**src/rtl/control_sequencer.sv**
```systemverilog
// Instruction-cycle control sequencer: fetch (T0-T2), decode/execute (T3-T6) and halt.
// Strobes are Moore outputs decoded from the present state and the opcode field of IR.
module control_sequencer (
  input  logic        clock,
  input  logic        clear,
  input  logic        run,
  input  logic [31:0] IR,
  input  logic        mem_ready,
  output logic        PCout,
  output logic        PCin,
  output logic        IncPC,
  output logic        MARin,
  output logic        Read,
  output logic        MDRin,
  output logic        MDRout,
  output logic        IRin,
  output logic        Yin,
  output logic        Zlowin,
  output logic        Zhighin,
  output logic        Zlowout,
  output logic        Zhighout,
  output logic        LOin,
  output logic        HIin,
  output logic        Gra,
  output logic        Grb,
  output logic        Grc,
  output logic        Rin,
  output logic        Rout,
  output logic [4:0]  alu_op,
  output logic        halted,
  output logic        illegal
);

  localparam int unsigned OPC_W  = 5;
  localparam int unsigned OPC_LO = 27;

  localparam logic [OPC_W-1:0] OP_ROL  = 5'b01000;
  localparam logic [OPC_W-1:0] OP_MUL  = 5'b01111;
  localparam logic [OPC_W-1:0] OP_DIV  = 5'b10000;
  localparam logic [OPC_W-1:0] OP_NOP  = 5'b11010;
  localparam logic [OPC_W-1:0] OP_HALT = 5'b11011;

  typedef enum logic [3:0] {
    IDLE = 4'd0,
    T0   = 4'd1,
    T1   = 4'd2,
    T2   = 4'd3,
    T3   = 4'd4,
    T4   = 4'd5,
    T5   = 4'd6,
    T6   = 4'd7,
    HALT = 4'd8
  } state_t;

  state_t           state_q;
  state_t           state_d;
  state_t           end_state;
  logic [OPC_W-1:0] opcode;
  logic             is_muldiv;
  logic             is_alu;

  // Register fields ra/rb/rc are consumed by the datapath's register select, not here.
  logic unused_ir;
  assign unused_ir = ^IR[OPC_LO-1:0];

  assign opcode    = IR[OPC_LO +: OPC_W];
  assign is_muldiv = (opcode == OP_MUL) || (opcode == OP_DIV);
  assign is_alu    = (opcode <= OP_ROL) || is_muldiv;
  assign end_state = run ? T0 : IDLE;

  always_ff @(posedge clock) begin
    if (clear) state_q <= IDLE;
    else       state_q <= state_d;
  end

  always_comb begin
    state_d  = state_q;
    PCout    = 1'b0;
    PCin     = 1'b0;
    IncPC    = 1'b0;
    MARin    = 1'b0;
    Read     = 1'b0;
    MDRin    = 1'b0;
    MDRout   = 1'b0;
    IRin     = 1'b0;
    Yin      = 1'b0;
    Zlowin   = 1'b0;
    Zhighin  = 1'b0;
    Zlowout  = 1'b0;
    Zhighout = 1'b0;
    LOin     = 1'b0;
    HIin     = 1'b0;
    Gra      = 1'b0;
    Grb      = 1'b0;
    Grc      = 1'b0;
    Rin      = 1'b0;
    Rout     = 1'b0;
    alu_op   = '0;
    halted   = 1'b0;
    illegal  = 1'b0;

    unique case (state_q)
      IDLE: if (run) state_d = T0;
      T0: begin
        PCout   = 1'b1;
        MARin   = 1'b1;
        IncPC   = 1'b1;
        Zlowin  = 1'b1;
        state_d = T1;
      end
      T1: begin
        Zlowout = 1'b1;
        PCin    = 1'b1;
        Read    = 1'b1;
        MDRin   = 1'b1;
        if (mem_ready) state_d = T2;
      end
      T2: begin
        MDRout  = 1'b1;
        IRin    = 1'b1;
        state_d = T3;
      end
      // First cycle with the freshly loaded IR: dispatch on opcode class.
      T3: begin
        if (is_alu) begin
          Grb     = 1'b1;
          Rout    = 1'b1;
          Yin     = 1'b1;
          state_d = T4;
        end else if (opcode == OP_NOP) begin
          state_d = end_state;
        end else if (opcode == OP_HALT) begin
          state_d = HALT;
        end else begin
          illegal = 1'b1;
          state_d = end_state;
        end
      end
      T4: begin
        Grc     = 1'b1;
        Rout    = 1'b1;
        Zlowin  = 1'b1;
        Zhighin = is_muldiv;
        alu_op  = opcode;
        state_d = T5;
      end
      T5: begin
        Zlowout = 1'b1;
        if (is_muldiv) begin
          LOin    = 1'b1;
          state_d = T6;
        end else begin
          Gra     = 1'b1;
          Rin     = 1'b1;
          state_d = end_state;
        end
      end
      T6: begin
        Zhighout = 1'b1;
        HIin     = 1'b1;
        state_d  = end_state;
      end
      HALT: halted = 1'b1;
      default: state_d = IDLE;
    endcase
  end

endmodule

```
**config.mk**
```make
export PLATFORM = asap7
export DESIGN_NAME = control_sequencer
export DESIGN_NICKNAME = d
export VERILOG_FILES = /design/src/rtl/control_sequencer.sv
export SDC_FILE = /design/constraint.sdc
export NUM_CORES = 1
export LEC_CHECK = 0
export ABC_AREA = 1
export BUFFER_PORTS_ARGS = -buffer_cell BUFx2_ASAP7_75t_R
export CORE_MARGIN = 1
export CORE_UTILIZATION = 36
export CORNER = TC
export CTS_CLUSTER_SIZE = 40
export DETAILED_ROUTE_END_ITERATION = 6
export PLACE_DENSITY = 0.75
export SETUP_SLACK_MARGIN = 5.0
export SYNTH_ARGS = -nofsm -noshare
export SYNTH_HDL_FRONTEND = slang
export SYNTH_SLANG_ARGS = --single-unit
```
**constraint.sdc**
```tcl
# times in ps, capacitances in fF
create_clock -name clock -period 230 [get_ports clock]
set_clock_uncertainty 5 [all_clocks]
set_input_delay 46 -clock clock [delete_from_list [all_inputs] [get_ports clock]]
set_output_delay 46 -clock clock [all_outputs]
set_load 3 [all_outputs]
```
* Yosys cells after proc, flatten, opt, wreduce, memory -nomap -nowiden *
Index checks and enable logic that the tools add are counted.

word-level totals
  word-level logic and storage cells = 52
  output and inout port bits = 27
  register bits = 4

operators by class
  bitwise gates (word level) = 1
  magnitude comparators = 1
  equality and inequality tests = 14
  multiplexer cells = 29
  reduce and logical (&&, ||, !) cells = 6

operators with widths
  operator                                                                          count
  4-bit case mux with 9 select lines                                                1
  1-bit two-way mux                                                                 20
  4-bit two-way mux                                                                 5
  4-bit by 3-bit == test with 1-bit output, second input constant                   4
  5-bit == test, second input constant                                              3
  4-bit by 2-bit == test with 1-bit output, second input constant                   2
  5-bit by 4-bit == test with 1-bit output, second input constant                   1
  5-bit by 4-bit less-or-equal comparator with 1-bit output, second input constant  1
  5-bit two-way mux                                                                 1
  4-bit by 1-bit == test with 1-bit output, second input constant                   1
  4-bit == test, second input constant                                              1
  4-bit zero test                                                                   1
  2-bit inequality test, second input constant                                      2
  2-bit OR reduction                                                                2
  3-bit two-way mux                                                                 1
  3-bit AND reduction                                                               1
  1-bit logical OR                                                                  2
  1-bit case mux with 2 select lines                                                1
  1-bit inverter                                                                    1

* Longest topological paths before layout *
Gate-level depths: netlist (run 1).

  depth after elaboration = 5
  mapped depth = 8
  mapped depth without buffers = 7

* Least setup slack after synthesis (run 1) *
OpenSTA, ideal clock, no wires.

  path type = register -> output
  start = register state_q[0]
  end = output port Yin
  buffers on the path = 1
  path slack = -31.7 ps
  arrival = 210.7 ps
  cell stages (with the launch flop) = 6
  cells stage by stage = DFFHQNx1 -> NAND2x1 -> NOR2x2 -> NAND2x1 -> INVx1 -> BUFx2

between the ends
  cells in the longest elaborated chain, start to end = 2

ends and longest elaborated chain
  element                                   line  text
  start: declaration                        55    state_t state_q;
  start signal: assignment                  73    else state_q <= state_d;
  4-bit by 3-bit == test with 1-bit output  --
  1-bit two-way mux                         --
  end: declaration                          17    output logic Yin,

No other way between the ends.

* Worst setup path after layout (run 1) *
  start = register state_q[3]
  end = output port Rout

between the ends
  cells in the longest elaborated chain, start to end = 2
  elaborated cells on any way between the ends = 3
  those cells by class = 2 x eq/ne; 1 x mux

ends and longest elaborated chain
  element                                   line  text
  4-bit by 3-bit == test with 1-bit output  102   unique case (state_q)
  1-bit case mux with 2 select lines *      102
  end: declaration                          28    output logic Rout,

Every way passes the cells marked *; elsewhere a longest branch is shown, timed or not.

==> impl_metrics.yaml, run 1 <==
timing:
  whs_ps: 19.8
  drv_slew: 0
  slew-limit-headroom_pct: 85.6
  final.period_utilization_pct: 115
  fin_crit_ps: 264
  rsz0062_at_grt: "yes"
  setup_viol: 27
  fmax_ghz: 3.78
  setup_slack_ps: -34.4
  max_slew.worst_pin.slew_ps: 46.2
  hold_viol: 0
pwr:
  p_sw_share_pct: 40.2
  total_power_mw: 0.165
  p_comb_share_pct: 66.5
  ir_drop_mv: 3.99
  p_int_mw: 0.0987
  p_switching_mw: 0.0662
  powerDensity_nw_per_um2: 9240
  pwr-share-seq_pct: 17.5
  clockPowerShare_pct: 16.0
  power_leakage_nw: 23.1
yosys:
  synth_compound_area_share_pct: 14.9
  syn_avg_cell_area_um2: 0.103
  syn_area_um2: 9.49
  yosys.area.top_type: "DFFHQNx1"
  syn_nets: 128
  synth_commonest_cells: "INVx1, NAND2x1, NOR2x1, AND3x1, BUFx2"
  synth_warnings: 1
  synth_comb_area_leader: "simple AND/OR/NAND/NOR gates"
  synthTopCellsByArea: "DFFHQNx1, NAND2x1, NOR2x1, AND3x1, NOR2x2"
  yosysMostFrequentCell: "INVx1"
  ys_types: 22
  ys_seq_elements: 4
  yosys.area_share.simple_pct: 56.2
  synth-xor-area-share_pct: 0
  syn_inst: 92
  synthFlopType: "DFFHQNx1"
  yosysTopAreaCellShare_pct: 12.3
  async_flop_share_pct: 0
  ys_seq_area_share_pct: 12.3
  synthAdderAreaFrac_pct: 0
placed_design:
  place_inst: 181
  dpl.hpwl_um: 201
  gp_congestion: 0.521
  placed_area_um2: 15.1
  numPortBuffers: 35
routing:
  dr.pass1.iters: 1
  ant_nets: 0
  wl_m3_um: 131
  vias_per_cell: 5.03
  drt-m2-wl_um: 76
  num_vias: 970
  dr_wl_m4_um: 30
  wl_um: 244
  first_iter_violations: 0
  route.detailed.drc: 0
  routedWlPerCell_um: 1.26
floorplan:
  rows: 18
  die_y_um: 7.13
  boundaryPins: 63
  start_util_pct: 38.5
  coreArea_um2: 24.7
  dieArea_um2: 50.9
  dieWidth_um: 7.13
finish:
  drive_gt1_share_pct: 66.2
  final_nets: 194
  largest_register_ff_count: 4
  reg_top3: "state_q (4)"
  syn_to_final_growth_pct: 88.0
  fin_util_pct: 72.3
  n_antenna_cell: 0
  largest_register: "state_q"
  finalInstanceArea_um2: 17.8
  stdcell_count: 193
  num-fill-cells: 131
global_routing:
  grt_overflow: 0
  grt_max_degree: 9
  grt.m2_usage_pct: 11.0
  grtUsagem3_pct: 15.0
  globalRoutem4Util_pct: 2.81
  grt_pass1_vias: 980
  grt_pass1_wl_um: 413
  top_usage_layer: "M3"
  grt_usage_pct: 6.38
clock_network:
  postCtsHoldBufs: 0
  cts_buffer_depth: 2
  cts_root_buf: "BUFx2"
  clk_pin_slew_worst_paths_ps: 12
  insertion_delay_ps: 35
  cts_buffers: 3
  cts-htree-levels: 1
  cts_tree: "done"
  cts.sinks: 4
setup_path:
  end_kind: "output port"
  start_kind: "register"
  critical_path_arrival_ps: 213
  crit_path_start: "state_q[3]"
  critical_path.cell_chain: "AND3x4 > AND2x4 > AOI21x1 > INVx2 > BUFx6f"
  r2r-start: "state_q[3]"
  critPathMaxStageDelay_ps: 73
  required_ps: 179
  crit_type: "reg2out"
  critPathMaxFanout: 4
  crit_slowest_cell: "DFFHQNx2"
run_status:
  outcome: "complete, but fails checks"
  violations: "setup timing"
min_path:
  holdCritStartpoint: "clear"
  hold_path.class: "in2reg"
job:
  cap_violations: 0
-- through the flow --
step	setup slack, ps	setup TNS, ps
5_1_grt	-39.1	-910
6_report	-34.4	-765
2_1_floorplan	-17.5	-64.1
4_1_cts	-33.2	-736
3_5_place_dp	-24.0	-153
3_3_place_gp	-21.6	-121
-- layout by cell type (no fill, tap or decap), drive strengths merged --
cell type   n
INV        15
OAI21       2
OA21        1
NAND2      15
AOI211      1
AND2        4
BUF        75
NOR2       17
NOR3        2
AOI21       7
AND3       10
DFFHQN      4
NAND3       2
AO21        1
OR3         1
-- critical path, delay by kind of cell (launching register included) --
kind | cells | cell delay, ps
AOI/OAI and AO/OA | 1 | 17
DFF | 1 | 73
buffers and inverters | 2 | 28
and+or+nand+nor | 2 | 58
-- logic make-up (layout without fill, tap and decap cells) --
kind of cell,count (synthesis),after routing
AOI/OAI and AO/OA,12,12
buffers and inverters,25,90
DFF,4,4
and+or+nand+nor,51,51
-- worst paths after layout --
kind,to,slack [ps],cells past startpoint
setup / recovery,Rout,-34,5
hold / removal,state_q[2],20,2
setup reg to reg,state_q[0],3,8
hold reg to reg,state_q[0],113,5
-- power groups by stage --
stage	clock network (mW)	registers, mW	logic [mW]
after floorplan	0	0.0319	0.0548
after global placement	0	0.0292	0.0866
after detailed placement	0	0.0293	0.0880
after CTS	0.0267	0.0289	0.108
after global routing	0.0275	0.0291	0.114
final	0.0263	0.0289	0.110
-- layer usage --
layer	part of all wire, %	vias up
M2	31	498
M5	2.5	0
M6	0	0
M7	0	-
M1	-	408
M4	12	11
M3	54	53
-- area by class of cell --
cell class | count | area (um^2) | share of cell area, %
Inverter | 15 | 0.816 | 4.58
Sequential cell | 4 | 1.21 | 6.78
Multi-Input combinational cell | 63 | 7.33 | 41.1
Timing Repair Buffer | 71 | 7.14 | 40.0
Clock buffer | 4 | 0.292 | 1.63
Tap cell | 36 | 1.05 | 5.88
-- repair_timing --
item	in CTS	in global routing
endpoints found under the setup margin	27	30
gates resized for setup	47	3
pin swaps	9	2
setup buffers	8	3
Note: power is estimated with default switching activity, not from simulation.
==> run 2, diff against run 1 <==
CELL_PAD_IN_SITES_DETAIL_PLACEMENT = 0   (was unset)
CELL_PAD_IN_SITES_GLOBAL_PLACEMENT = 1   (was unset)
CORE_ASPECT_RATIO = 0.6   (was unset)
CORE_UTILIZATION = 24   (was 36)
==> run 2 against run 1 <==
Against the previous run:
- the flow still finishes with violations (setup timing)
- die area increased by 37%
- register-to-register slack got worse by 4 ps
- combinational power increased by 10%
- cell area increased by 4.5%
- wire length increased by 11%
- power increased by 6.8%
- first-iteration DRC count unchanged
- sequential share of layout area decreased by 0.29 points
- critical endpoint unchanged
- largest power group unchanged
==> impl_metrics.yaml, run 2 (synthesized netlist as in run 1, its figures left out) <==
global_routing:
  grt_overflow: 0
  grt_pass1_vias: 1014
  grt_pass1_wl_um: 445
  grt_usage_pct: 5.05
  grt_max_degree: 8
finish:
  layout_commonest_cell: "BUFx3"
  finalInstanceArea_um2: 18.6
  largest_register: "state_q"
  final_nets: 199
  syn_to_final_growth_pct: 96.5
  drive_gt1_share_pct: 67.9
  n_antenna_cell: 0
  largest_register_ff_count: 4
  reg_top3: "state_q (4)"
  mostFrequentLayoutCells: "BUFx3, BUFx6f, BUFx2"
setup_path:
  reg2reg_depth: 9
  start_kind: "register"
  required_ps: 179
  reg2reg_to: "state_q[0]"
  crit_slowest_cell: "DFFHQNx2"
  critPathMaxFanout: 4
  critPathMaxStageDelay_ps: 73
  critical_path.cell_chain: "AND3x4 > AND2x4 > AOI21x1 > INVx2 > BUFx6f"
  rrSetupSlack_ps: -0.8
  r2r-start: "state_q[2]"
  end_kind: "output port"
  crit_type: "reg2out"
  critical_path_arrival_ps: 216
timing:
  hold_viol: 0
  setup_slack_ps: -37.3
  slew-limit-headroom_pct: 84.7
  rsz0062_at_grt: "yes"
  fin_crit_ps: 267
  drv_slew: 0
  max_slew.worst_pin.slew_ps: 49.1
  setup_viol: 28
  fmax_ghz: 3.74
  final.period_utilization_pct: 116
floorplan:
  coreArea_um2: 36.9
  rows: 17
  die_y_um: 6.87
  dieWidth_um: 10.1
  boundaryPins: 63
  dieArea_um2: 69.5
  start_util_pct: 25.7
run_status:
  violations: "setup timing"
  outcome: "complete, but fails checks"
routing:
  ant_nets: 0
  vias_per_cell: 5.43
  num_vias: 1064
  dr.pass1.iters: 1
  route.detailed.drc: 0
  wl_um: 270
  first_iter_violations: 0
  routedWlPerCell_um: 1.38
placed_design:
  dpl.hpwl_um: 228
  numPortBuffers: 35
  gp_congestion: 0.474
  placed_area_um2: 14.8
pwr:
  total_power_mw: 0.176
  powerDensity_nw_per_um2: 9450
  power_leakage_nw: 25.0
  ir_drop_mv: 2.26
clock_network:
  cts_tree: "done"
  insertion_delay_ps: 35
  cts-htree-levels: 1
  cts_root_buf: "BUFx2"
  clk_pin_slew_worst_paths_ps: 12
  cts.sinks: 4
  cts_buffer_depth: 2
  cts_buffers: 3
min_path:
  holdCritStartpoint: "clear"
  whs_endpoint: "state_q[3]"
  hold_path.class: "in2reg"
  min_path_cells: 2
job:
  cap_violations: 0
==> run 2: changes by cell type in the layout (fill, tap and decap cells not counted), sizes merged <==
cell  delta
BUF      +5
==> run 2: how the worst max path moves through the flow <==
| stage | start | to | slack, ps | cells past startpoint |
|---|---|---|---|---|
| floorplan | state_q[0] | Rout | -18 | 6 |
| global placement | IR[28] | Rout | -29 | 9 |
| detailed placement | IR[28] | Rout | -31 | 9 |
| CTS | state_q[2] | Gra | -36 | 6 |
| global route | state_q[3] | Rout | -43 | 5 |
| finish | state_q[3] | Rout | -37 | 5 |
==> run 2: where the power goes <==
group / switching [mW] / total [mW] / internal (mW)
Combinational: 0.0564 / 0.121 / 0.0646
Clock: 0.00886 / 0.0262 / 0.0173
Sequential: 0.00362 / 0.0290 / 0.0254
==> run 2: area by class of cell <==
| cell class | count | area [um^2] |
|---|---|---|
| multi-input cells | 63 | 7.45 |
| flip-flops and latches | 4 | 1.21 |
| repair buffers | 76 | 7.84 |
| clock buffers | 4 | 0.292 |
| well taps | 34 | 0.991 |
| inverters | 15 | 0.860 |
| fillers | 189 | 18.3 |
==> run 2: routing by layer <==
| layer | global-route usage, % | up-vias | routed length [um] |
|---|---|---|---|
| M6 | 0 | 0 | 0 |
| M7 | 0 | - | 0 |
| M1 | - | 418 | - |
| M5 | 1.71 | 0 | 11 |
| M4 | 2.61 | 20 | 31 |
| M2 | 11.6 | 550 | 111 |
| M3 | 8.86 | 76 | 116 |
==> run 2: worst max-delay path, delay by kind of cell, from the launching register on <==
kind / cells / cell delay, ps
AND/OR/NAND/NOR: 2 / 57
AO/OA/AOI/OAI: 1 / 19
buffers and inverters: 2 / 29
flip-flops: 1 / 73
==> run 2: stage by stage <==
| step | setup WS, ps | instances | util (%) | hold slack, ps | TNS [ps] |
|---|---|---|---|---|---|
| finish | -37.3 | 196 | 50.5 | 18.8 | -787 |
| global route | -43.1 | 196 | 50.5 | 18.3 | -986 |
| CTS | -36.3 | 192 | 48.8 | 19.1 | -796 |
| detailed placement | -31.0 | 177 | 40.2 | 53.5 | -195 |
| global placement | -29.3 | 177 | 40.2 | 53.1 | -173 |
| floorplan | -17.5 | 92 | - | 33.8 | -64.1 |
==> run 2: repair_timing <==
item / 4_1_cts / 5_1_grt
hold buffers: 0 / 0
resized for setup: 56 / 7
pin swaps: 14 / 8
hold endpoints to repair: 0 / 0
setup endpoints to repair: 27 / 29
setup buffers: 11 / 7
==> run 3, diff against run 2 <==
ABC_AREA = unset   (was 1)
CORE_UTILIZATION = 23   (was 24)
PLACE_DENSITY = 0.76   (was 0.75)
==> run 3 against run 2 <==
Against the previous run:
- the run still ends with setup timing unresolved
- power shrank 43%
- register-to-register slack improved by 4 ps
- die area down 5.9%
- combinational power is 55% lower
- cell area shrank 21%
- synthesized cell count is 14% lower
- critical endpoint unchanged
==> impl_metrics.yaml, run 3 <==
run_status:
  outcome: "complete, but fails checks"
  violations: "setup timing"
yosys:
  ys_seq_elements: 4
  synth_warnings: 1
  synth_commonest_cells: "AND3x1, BUFx2, AND2x2, INVx1"
  syn_nets: 115
  ys_types: 27
  synth_compound_area_share_pct: 20.7
  yosys.area.top_type: "DFFHQNx1"
  yosys.area_share.simple_pct: 42.4
  synthTopCellsByArea: "DFFHQNx1, AND3x1, AND2x2, BUFx2, BUFx6f"
  synth_comb_area_leader: "simple AND/OR/NAND/NOR gates"
  ys_seq_area_share_pct: 13.9
  synthAdderAreaFrac_pct: 0
  yosysMostFrequentCell: "AND3x1"
  synthFlopType: "DFFHQNx1"
  async_flop_share_pct: 0
  yosysTopAreaCellShare_pct: 13.9
  syn_area_um2: 8.38
  syn_inst: 79
  syn_avg_cell_area_um2: 0.106
  synth-xor-area-share_pct: 0
clock_network:
  cts_buffers: 3
  cts_buffer_depth: 2
  cts.sinks: 4
  clk_pin_slew_worst_paths_ps: 10
  insertion_delay_ps: 34
  cts_tree: "done"
  postCtsHoldBufs: 0
  cts-htree-levels: 1
  cts_root_buf: "BUFx2"
global_routing:
  grt_pass1_wl_um: 377
  grt_max_degree: 8
  grt_usage_pct: 4.62
  grt_overflow: 0
  grt_pass1_vias: 812
timing:
  max_slew.worst_pin.slew_ps: 47.7
  setup_tns_ps: -835
  fin_crit_ps: 269
  slew-limit-headroom_pct: 85.1
  fmax_ghz: 3.71
  hold_viol: 0
  drv_slew: 0
  setup_viol: 27
  setup_slack_ps: -39.4
  rsz0062_at_grt: "yes"
  whs_ps: 34.6
  final.period_utilization_pct: 117
floorplan:
  dieArea_um2: 65.4
  boundaryPins: 63
  coreArea_um2: 35.4
  die_y_um: 6.68
  rows: 17
  dieWidth_um: 9.79
  start_util_pct: 23.7
routing:
  num_vias: 894
  drt-m2-wl_um: 109
  dr.max_layer_used: "M5"
  route.detailed.drc: 0
  first_iter_violations: 18
  dr_wl_m4_um: 21
  routedWlPerCell_um: 1.64
  ant_nets: 0
  wl_m3_um: 108
  wl_um: 254
  dr.pass1.iters: 3
  vias_per_cell: 5.77
pwr:
  powerDensity_nw_per_um2: 6850
  clockPowerShare_pct: 21.6
  p_sw_share_pct: 34.6
  p_int_mw: 0.0659
  p_switching_mw: 0.0348
  p_comb_share_pct: 54.2
  pwr-share-seq_pct: 24.2
  ir_drop_mv: 0.887
  power_leakage_nw: 20.2
setup_path:
  crit_type: "reg2out"
  end_kind: "output port"
  critical_path_arrival_ps: 218
  start_kind: "register"
  required_ps: 179
  critPathMaxFanout: 3
finish:
  finalInstanceArea_um2: 14.7
  largest_register: "state_q"
  reg_top3: "state_q (4)"
  multi_input_comb_area_um2: 6.23
  drive_gt1_share_pct: 75.2
  layout_commonest_cell: "BUFx3"
  num-fill-cells: 185
  mostFrequentLayoutCells: "BUFx3, BUFx6f, BUFx2"
  ff_latch_area_um2: 1.17
  largest_register_ff_count: 4
  final_nets: 159
  n_antenna_cell: 0
  syn_to_final_growth_pct: 75.3
job:
  cap_violations: 0
min_path:
  hold_path.class: "in2reg"
placed_design:
  dpl.hpwl_um: 187
  placed_area_um2: 11.8
  gp_congestion: 0.503
  numPortBuffers: 35
run 3: cells by family (layout without fill, tap and decap cells):
kind of cell / Yosys count / after routing
buffers and inverters: 24 / 65
DFF: 4 / 4
and+or+nand+nor: 37 / 38
AOI/OAI and AO/OA: 14 / 14
run 3: final timing paths:
check | cells after the start | slack [ps] | endpoint | startpoint
max reg2reg | 6 | 3 | state_q[2] | state_q[0]
min | 3 | 35 | state_q[3] | clear
max | 5 | -39 | Rout | state_q[0]
min reg2reg | 3 | 105 | state_q[3] | state_q[3]
run 3: worst max-delay path, cell delays in order, from the launching register on:
cell      delay (ps)
DFFHQNx1          65
AND2x4            31
AND3x4            24
OA21x2            19
OR2x6             26
BUFx6f            18
run 3: power groups by stage:
stage,combinational (mW),sequential (mW),clock (mW)
2_1_floorplan,0.0285,0.0241,0
3_5_place_dp,0.0406,0.0244,0
4_1_cts,0.0490,0.0244,0.0220
3_3_place_gp,0.0403,0.0245,0
5_1_grt,0.0563,0.0244,0.0237
6_report,0.0546,0.0244,0.0217
run 3: final cells by class:
type                            count  area share [%]
Multi-Input combinational cell     52            42.4
Timing Repair Buffer               54            38.7
Sequential cell                     4            7.94
Tap cell                           34            6.75
Inverter                            8            2.78
Clock buffer                        3            1.49
run 3: layer usage:
metal  vias to the layer above  track usage, %
M7                           -               0
M1                         352               -
M5                           0            2.79
M3                          55            7.61
M2                         462            10.3
M6                           0               0
M4                          25            2.14
run 3: what timing repair did:
action,CTS,global route
resized for setup,45,16
pin swaps,6,6
gates cloned,1,0
hold endpoints to repair,0,0
setup endpoints to repair,29,30
setup buffers,4,1
run 3: stage by stage:
stage / std cells / utilization, % / power [mW] / setup slack, ps
floorplan: 79 / - / 0.0527 / -11.1
global placement: 146 / 33.4 / 0.0648 / -14.8
detailed placement: 146 / 33.4 / 0.0651 / -17.3
CTS: 154 / 39.7 / 0.0953 / -40.4
global route: 155 / 41.5 / 0.104 / -45.5
finish: 155 / 41.5 / 0.101 / -39.4
